File: src/rtl/visualizador_hamming.sv
// visualizador_hamming: display stage after the SECDED decoder.
// Latches one decoded result per dato_valido pulse and shows it on a 4-digit
// multiplexed common-anode 7-segment display, plus single/double error LEDs.
// D0 = corrected nibble, D1 = received data nibble, D2 = syndrome position,
// D3 = error count. Double errors blank D0/D1 with dashes and blink led_doble.
// Optional macro DP_INDICADOR_EN adds the active-low decimal point output
// `punto`, lit on D2 while a single error is captured.
module visualizador_hamming #(
    parameter int unsigned CICLOS_DIGITO   = 27000,
    parameter int unsigned CICLOS_PARPADEO = 6750000
) (
    input  logic       reloj,
    input  logic       rst_n,
    input  logic       dato_valido,
    input  logic [3:0] corregido,
    input  logic [7:0] recibido,
    input  logic       s1,
    input  logic       s2,
    input  logic       s3,
    input  logic       error_simple,
    input  logic       error_doble,
    output logic [3:0] anodos,
    output logic [6:0] segmentos,
    output logic       led_simple,
    output logic       led_doble
`ifdef DP_INDICADOR_EN
    ,
    output logic       punto
`endif
);

    localparam int unsigned DW = (CICLOS_DIGITO > 1) ? $clog2(CICLOS_DIGITO) : 1;
    localparam int unsigned BW = (CICLOS_PARPADEO > 1) ? $clog2(CICLOS_PARPADEO) : 1;
    localparam logic [DW-1:0] DIG_MAX   = DW'(CICLOS_DIGITO - 1);
    localparam logic [BW-1:0] BLINK_MAX = BW'(CICLOS_PARPADEO - 1);
    localparam logic [6:0]    SEG_GUION = 7'b0111111;

    // Active-low {g,f,e,d,c,b,a} hex glyphs.
    function automatic logic [6:0] hex_a_seg(input logic [3:0] v);
        logic [6:0] s;
        case (v)
            4'h0: s = 7'b1000000;
            4'h1: s = 7'b1111001;
            4'h2: s = 7'b0100100;
            4'h3: s = 7'b0110000;
            4'h4: s = 7'b0011001;
            4'h5: s = 7'b0010010;
            4'h6: s = 7'b0000010;
            4'h7: s = 7'b1111000;
            4'h8: s = 7'b0000000;
            4'h9: s = 7'b0010000;
            4'hA: s = 7'b0001000;
            4'hB: s = 7'b0000011;
            4'hC: s = 7'b1000110;
            4'hD: s = 7'b0100001;
            4'hE: s = 7'b0000110;
            default: s = 7'b0001110;
        endcase
        return s;
    endfunction

    logic [DW-1:0] dig_cnt_q, dig_cnt_d;
    logic [1:0]    scan_q, scan_d;
    logic [BW-1:0] blink_cnt_q, blink_cnt_d;
    logic [3:0]    cap_corr_q, cap_corr_d;
    logic [3:0]    cap_rec_q, cap_rec_d;
    logic [2:0]    cap_pos_q, cap_pos_d;
    logic          cap_simple_q, cap_simple_d;
    logic          cap_doble_q, cap_doble_d;
    logic          capturado_q, capturado_d;
    logic          cap_stb_q, cap_stb_d;
    logic [3:0]    anodos_q, anodos_d;
    logic [6:0]    segmentos_q, segmentos_d;
    logic          led_simple_q, led_simple_d;
    logic          led_doble_q, led_doble_d;
    logic          punto_q, punto_d;

    // Received codeword bits that carry parity, not data.
    logic unused_bits;
    assign unused_bits = ^{recibido[7], recibido[3], recibido[1:0]};

    // Next-state: scan timing, capture, blink and registered display outputs.
    always_comb begin
        dig_cnt_d    = (dig_cnt_q == DIG_MAX) ? '0 : dig_cnt_q + DW'(1);
        scan_d       = (dig_cnt_q == DIG_MAX) ? scan_q + 2'd1 : scan_q;

        cap_corr_d   = cap_corr_q;
        cap_rec_d    = cap_rec_q;
        cap_pos_d    = cap_pos_q;
        cap_simple_d = cap_simple_q;
        cap_doble_d  = cap_doble_q;
        capturado_d  = capturado_q;
        cap_stb_d    = dato_valido;
        if (dato_valido) begin
            cap_corr_d   = corregido;
            cap_rec_d    = {recibido[6], recibido[5], recibido[4], recibido[2]};
            cap_pos_d    = {s3, s2, s1};
            // Double error wins when both flags are raised.
            cap_simple_d = error_simple & ~error_doble;
            cap_doble_d  = error_doble;
            capturado_d  = 1'b1;
        end

        led_simple_d = cap_simple_q;

        // Blink restarts on the edge after every capture.
        blink_cnt_d = '0;
        led_doble_d = 1'b0;
        if (cap_stb_q) begin
            led_doble_d = cap_doble_q;
        end else if (cap_doble_q) begin
            if (blink_cnt_q == BLINK_MAX) begin
                led_doble_d = ~led_doble_q;
            end else begin
                blink_cnt_d = blink_cnt_q + BW'(1);
                led_doble_d = led_doble_q;
            end
        end

        anodos_d    = ~(4'b0001 << scan_q);
        segmentos_d = SEG_GUION;
        punto_d     = 1'b1;
        if (capturado_q) begin
            unique case (scan_q)
                2'd0: segmentos_d = cap_doble_q ? SEG_GUION : hex_a_seg(cap_corr_q);
                2'd1: segmentos_d = cap_doble_q ? SEG_GUION : hex_a_seg(cap_rec_q);
                2'd2: begin
                    segmentos_d = hex_a_seg({1'b0, cap_pos_q});
                    punto_d     = ~cap_simple_q;
                end
                default: segmentos_d = hex_a_seg(cap_doble_q  ? 4'd2 :
                                                 cap_simple_q ? 4'd1 : 4'd0);
            endcase
        end
    end

    // State update with synchronous active-low reset.
    always_ff @(posedge reloj) begin
        if (!rst_n) begin
            dig_cnt_q    <= '0;
            scan_q       <= 2'd0;
            blink_cnt_q  <= '0;
            cap_corr_q   <= 4'd0;
            cap_rec_q    <= 4'd0;
            cap_pos_q    <= 3'd0;
            cap_simple_q <= 1'b0;
            cap_doble_q  <= 1'b0;
            capturado_q  <= 1'b0;
            cap_stb_q    <= 1'b0;
            anodos_q     <= 4'b1111;
            segmentos_q  <= 7'b1111111;
            led_simple_q <= 1'b0;
            led_doble_q  <= 1'b0;
            punto_q      <= 1'b1;
        end else begin
            dig_cnt_q    <= dig_cnt_d;
            scan_q       <= scan_d;
            blink_cnt_q  <= blink_cnt_d;
            cap_corr_q   <= cap_corr_d;
            cap_rec_q    <= cap_rec_d;
            cap_pos_q    <= cap_pos_d;
            cap_simple_q <= cap_simple_d;
            cap_doble_q  <= cap_doble_d;
            capturado_q  <= capturado_d;
            cap_stb_q    <= cap_stb_d;
            anodos_q     <= anodos_d;
            segmentos_q  <= segmentos_d;
            led_simple_q <= led_simple_d;
            led_doble_q  <= led_doble_d;
            punto_q      <= punto_d;
        end
    end

    assign anodos     = anodos_q;
    assign segmentos  = segmentos_q;
    assign led_simple = led_simple_q;
    assign led_doble  = led_doble_q;

`ifdef DP_INDICADOR_EN
    assign punto = punto_q;
`else
    logic unused_punto;
    assign unused_punto = punto_q;
`endif

endmodule

File: config.mk
export PLATFORM = ihp-sg13g2
export DESIGN_NAME = visualizador_hamming
export DESIGN_NICKNAME = d
export VERILOG_FILES = /design/src/rtl/visualizador_hamming.sv
export SDC_FILE = /design/constraint.sdc
export NUM_CORES = 1
export LEC_CHECK = 0
export BUFFER_PORTS_ARGS = -buffer_cell sg13g2_buf_2
export CORE_AREA = 20 20 169 172
export CTS_BUF_LIST = sg13g2_buf_4 sg13g2_buf_8 sg13g2_buf_16
export CTS_CLUSTER_DIAMETER = 40
export DETAILED_ROUTE_END_ITERATION = 10
export DIE_AREA = 0 0 189 192
export HOLD_SLACK_MARGIN = 0.05
export SLEW_MARGIN = 25
export SYNTH_ARGS = -nofsm -noshare
export SYNTH_HDL_FRONTEND = slang
export SYNTH_SLANG_ARGS = --single-unit
File: constraint.sdc
create_clock -name reloj -period 1.05 [get_ports reloj]
set_input_delay 0.0525 -clock reloj [delete_from_list [all_inputs] [get_ports reloj]]
set_output_delay 0.0525 -clock reloj [all_outputs]
set_load 0.1 [all_outputs]
==> results.txt, run 1 <==
routed len/inst: 19.0 µm
Setup crit start: blink_cnt_q[15]$_SDFF_PP0_
Root Driver: buf_8
Yosys top cell area share: 0.573
crit path max fanout: 8
CTS Buf Count: 17
largest net degree at the start of global routing: 17
Slew @ Worst Pin: 272 ps
vias per cell: 4.99
post-synthesis sequential area ratio: 0.573
final core occ: 0.461
diode count: 0
RSZ-0062 raised after global routing: yes
maximum vdd drop: 0.0289 V
initial antenna violation count: 0
Tcrit/Tclk final: 1.05
Synth warnings: 1
GRT overflow: 0
sw frac: 0.162
Ports: 33
Post-DRT Antenna Nets: 0
Metal2 wire length: 7.06 mm
slowest stage cell, crit path: dfrbpq_1
Psw: 1.39 mW
Worst Clk Skew: 5.64 ps
first-pass GRT wire length: 19.6 mm
Placement Setup Slack: -65.1 ps
# rows: 39
Final Hold Viols: 0
Slew headroom: 0.891
Core Area: 21900 µm²
die span in y: 192 µm
max-fanout violation count: 1
number of global-route vias before repair: 3294
synthesis-to-layout area growth: 33.1%
Final Slew Violations: 0
wirelength, routed: 12.1 mm
CTS tree: built
internal power: 7.18 mW
Gate power share: 0.051
Startpoint Class: register
largest area contributor in the netlist: dfrbpq_1
#FFs+latches synth: 89
Arr. time, crit path: 1280 ps
worst reg2reg startpoint: blink_cnt_q[15]$_SDFF_PP0_
Lkg Pwr: 796 nW
Crit path top cell by count: nand3_1
synthesized cell area: 7610 µm²
Hold Startpoint: s3
Vias: 3200
Worst-path clk slew: 30 ps
status: finished with violations
syn avg cell area: 18.1 µm²
Final min period: 1100 ps
PortBufs: 28
Final #Nets: 648
Clock Path Buffers: 2
max_cap viols: 0
CTS H-tree depth: 4
Synth cell types: 33
routability cong.: 0.487
tap cells: 0
WS Path Type: reg -> reg
max incr delay on CP: 190 ps
CP Data Required Time: 1230 ps
most frequent cell after synthesis: dfrbpq_1
initial core utilization: 0.347
Synth top cells by count: 89 x dfrbpq_1, 64 x nor2_1, 35 x nand2_1
# clock sinks: 89
Worst-Skew Late Latency: 300 ps
Total GRT Usage: 0.0472
Highest Clock Rate: 0.910 GHz
WL Metal3: 4.94 mm
Critical Path Sink Type: register
worst hold path type: in -> reg
Reg power frac: 0.551
DRT Pass-1 Iters: 4
share of layout cells above drive strength 1: 0.184
prevailing post-synth register cell: dfrbpq_1
final setup vio count: 22
largest cells by area after synthesis: dfrbpq_1 57%, nor2_1 6.1%, o21ai_1 3.9%
Worst Slack Setup Final: -49.3 ps
failing checks: fanout limit, setup timing
drt first-iter violations: 136
Remaining DRCs: 0
cell breakdown of the critical path: nand3_1 > nor4_2 > nand3_1 > nand4_1 > buf_4 > nor2_1
HPWL Detailed: 9.20 mm
PD cells: 847 nW/µm²
Metal4 wire length: 151 µm
Mapped Cells: 420
clock share of power: 0.397
Die ar.: 36300 µm²
DIE WIDTH: 189 µm
area by class of cell:
| type | count | area [µm²] |
|---|---|---|
| clock buffers | 17 | 749 |
| clock inverters | 15 | 81.6 |
| fillers | 1286 | 11800 |
| inverters | 23 | 131 |
| multi-input cells | 292 | 3110 |
| flip-flops and latches | 89 | 4370 |
| tie cells | 89 | 646 |
| repair buffers | 116 | 1030 |
critical path: cells and delay by family, from the launching register on:
family	cells	cell delay [ps]
buffers and inverters	1	160
flip-flops	1	190
AND/OR/NAND/NOR	5	640
metrics by stage:
stage | power, mW | instance area (µm²) | hold WS (ps) | setup TNS [ps] | instances
2_1_floorplan | 5.06 | 8300 | 162 | -674 | 508
3_3_place_gp | 5.17 | 8970 | 256 | -228 | 595
3_5_place_dp | 5.18 | 8970 | 256 | -644 | 595
4_1_cts | 8.63 | 9940 | 78.0 | -1110 | 633
5_1_grt | 8.83 | 10100 | 94.8 | -3520 | 641
6_report | 8.57 | 10100 | 84.0 | -814 | 641
power groups by stage:
stage / clock network, mW / logic (mW) / registers (mW)
2_1_floorplan: 0 / 0.240 / 4.82
3_3_place_gp: 0 / 0.403 / 4.77
3_5_place_dp: 0 / 0.410 / 4.77
4_1_cts: 3.48 / 0.425 / 4.73
5_1_grt: 3.61 / 0.486 / 4.73
6_report: 3.41 / 0.439 / 4.73
worst paths after layout:
check / depth (start not counted) / slack [ps] / end
max reg2reg: 6 / -50 / blink_cnt_q[19]$_SDFF_PP0_
min: 4 / 80 / cap_pos_q[2]$_SDFFE_PN0P_
min reg2reg: 1 / 280 / blink_cnt_q[3]$_SDFF_PP0_
max: 6 / -50 / blink_cnt_q[19]$_SDFF_PP0_
cells by family (layout without fill, tap and decap cells):
logic type      after synthesis  after routing  synth area share
mux                          13             13            0.0310
other cells                   1             89          0.000954
flops                        89             89             0.573
buf+inv                      38            171            0.0391
simple gates                181            181             0.206
xor+xnor                     40             40            0.0763
compound gates               58             58            0.0732
cells in the final DEF (no fill, tap or decap):
master,synthesis,routed
dlygate4sd3_1,0,5
dfrbpq_2,0,6
mux2_1,13,13
nor4_2,2,4
and2_1,3,3
nor2_1,64,32
a21oi_2,1,1
nand4_1,11,11
or2_1,7,7
nand3b_1,4,4
dfrbpq_1,89,83
or4_1,1,1
tiehi,1,89
nand2_1,35,31
nor3_1,4,2
xor2_1,20,20
a21oi_1,13,13
inv_2,2,3
buf_16,0,16
nand3_1,20,20
buf_2,2,36
and3_1,3,3
and4_1,2,2
o21ai_1,33,33
a22oi_1,8,8
buf_8,3,4
nor4_1,5,3
nand2_2,4,8
nand2b_1,11,11
buf_1,9,68
nor2_2,1,33
a21o_1,3,3
inv_1,21,35
buf_4,1,4
nor2b_2,0,1
nor2b_1,4,3
nor3_2,0,2
xnor2_1,20,20
what timing repair did:
action                                  CTS  global route
hold endpoints to repair                  5             0
endpoints found under the setup margin   26            48
resized for setup                         8            29
setup buffers                             1             8
pin swaps                                10            34
hold buffers                              5             0
layer usage:
layer / track usage / part of all wire / vias to the layer above
Metal1: - / - / 1817
Metal3: 0.0697 / 0.41 / 32
Metal5: 0 / 0 / -
Metal2: 0.126 / 0.58 / 1351
Metal4: 0 / 0.012 / 0
No activity file was read; power rests on OpenSTA's default activity.
==> run 2, diff against run 1 <==
Settings changed: GPL_ROUTABILITY_DRIVEN set to 0.
Clock period 1.05 ns to 0.9 ns, I/O delays scaled along.
==> run 2 against run 1 <==
Net effect: the flow still finishes with violations (fanout limit, setup timing); worst hold slack lost 1.5 ps; combinational power grew 34%; total power grew 17%; largest power group unchanged; highest routed layer unchanged; utilization grew 3.0 points; critical path type unchanged; non-clock buffer count grew 61.
==> results.txt, run 2 (same netlist as run 1, synthesis figures left out) <==
status: finished with violations
failing checks: fanout limit, setup timing
Reg power frac: 0.548
Clock Path Buffers: 2
Vias: 3462
routed len/inst: 18.6 µm
RSZ-0062 raised after global routing: yes
# clock sinks: 89
worst hold path type: in -> reg
initial core utilization: 0.347
PD cells: 934 nW/µm²
# rows: 39
initial antenna violation count: 0
Fin Hold WS: 82.4 ps
max-fanout violation count: 1
number of global-route vias before repair: 3567
Critical Path Sink Type: register
clock share of power: 0.393
Tcrit/Tclk final: 1.32
wirelength, routed: 13.0 mm
HPWL Detailed: 9.66 mm
Multi-input gate area: 3200 µm²
synthesis-to-layout area growth: 41.6%
Total GRT Usage: 0.0488
largest net degree at the start of global routing: 17
Psw: 1.63 mW
WL Metal3: 4.92 mm
CTS H-tree depth: 4
first-pass GRT wire length: 20.7 mm
CTS tree: built
Final min period: 1190 ps
die span in y: 192 µm
internal power: 8.43 mW
sw frac: 0.162
CP Data Required Time: 1070 ps
vias per cell: 4.93
PortBufs: 28
Startpoint Class: register
Slew headroom: 0.911
diode count: 0
maximum vdd drop: 0.0150 V
Worst-Skew Late Latency: 290 ps
Highest Clock Rate: 0.843 GHz
Gate power share: 0.059
Tot Pwr: 10.1 mW
Remaining DRCs: 0
Placement Setup Slack: -245 ps
Core Area: 21900 µm²
Final Hold Viols: 0
setup TNS: -6820 ps
filler instances: 1257
DIE WIDTH: 189 µm
Root Driver: buf_8
Arr. time, crit path: 1360 ps
Metal4 wire length: 374 µm
Worst Slack Setup Final: -286 ps
Post-DRT Antenna Nets: 0
max_cap viols: 0
Worst Clk Skew: 3.29 ps
final setup vio count: 38
GRT overflow: 0
most frequent cells in the layout: 119 x buf_1, 89 x tiehi, 78 x dfrbpq_1, 43 x buf_2, 41 x nor2_2
Ports: 33
Die ar.: 36300 µm²
WS Path Type: reg -> reg
Worst-path clk slew: 30 ps
drt first-iter violations: 116
tap cells: 0
Reg area: 4380 µm²
Slew @ Worst Pin: 223 ps
Metal2 wire length: 7.74 mm
crit path max fanout: 4
Lkg Pwr: 762 nW
DRT Pass-1 Iters: 4
Final #Nets: 709
share of layout cells above drive strength 1: 0.225
CTS Buf Count: 17
Final Slew Violations: 0
most common cell after layout, fill and taps aside: buf_1
## run 2: cell count changes in the layout (fill, tap and decap cells not counted), moves of 7 or more
cell / before / now
buf_1: 68 / 119
buf_8: 4 / 12
nor2_1: 32 / 24
nor2_2: 33 / 41
buf_2: 36 / 43
## run 2: metrics by stage
| stage | cells | util | cell area (µm²) |
|---|---|---|---|
| floorplan | 508 | - | 8390 |
| global placement | 652 | 0.433 | 9490 |
| detailed placement | 652 | 0.433 | 9490 |
| CTS | 694 | 0.480 | 10500 |
| global route | 702 | 0.491 | 10800 |
| finish | 702 | 0.491 | 10800 |
## run 2: worst max-delay path: stages, from the launching register on
cell and delay, ps:
dfrbpq_2 180, nand3_1 140, buf_1 120, nor4_2 200
buf_1 130, buf_1 80, nand2_2 50, xor2_1 110
nor2_2 60
## run 2: cell type report
class | instances | share of cell area
clock inverter | 15 | 0.00758
multi-input combinational | 292 | 0.297
sequential | 89 | 0.407
inverter | 23 | 0.0131
timing repair buffer | 177 | 0.146
clock buffer | 17 | 0.0696
tie | 89 | 0.0600
## run 2: final timing paths
path                                            startpoint                          to  slack (ps)  cells past startpoint
worst min register to register        cap_stb_q$_SDFF_PN0_   blink_cnt_q[3]$_SDFF_PP0_         330                      2
worst min-delay path                                    s2   cap_pos_q[1]$_SDFFE_PN0P_          80                      4
worst max-delay path            blink_cnt_q[10]$_SDFF_PP0_  blink_cnt_q[14]$_SDFF_PP0_        -290                      8
worst max register to register  blink_cnt_q[10]$_SDFF_PP0_  blink_cnt_q[14]$_SDFF_PP0_        -290                      8
## run 2: what timing repair did
action,CTS,global route
gates resized for setup,27,39
cloned,0,0
hold buffers,2,0
setup buffers,9,10
endpoints found under the hold margin,2,0
setup endpoints to repair,38,56
pin swaps,26,29
## run 2: power by group through the flow
stage	Clock, mW	Sequential [mW]	Combinational (mW)
2_1_floorplan	0	5.63	0.286
3_3_place_gp	0	5.56	0.517
3_5_place_dp	0	5.56	0.527
4_1_cts	4.03	5.51	0.547
5_1_grt	4.18	5.52	0.649
6_report	3.95	5.51	0.589
## run 2: routing by layer
layer	GRT usage	share of wire
Metal5	0	0
Metal2	0.130	0.59
Metal4	0	0.029
Metal3	0.0728	0.38
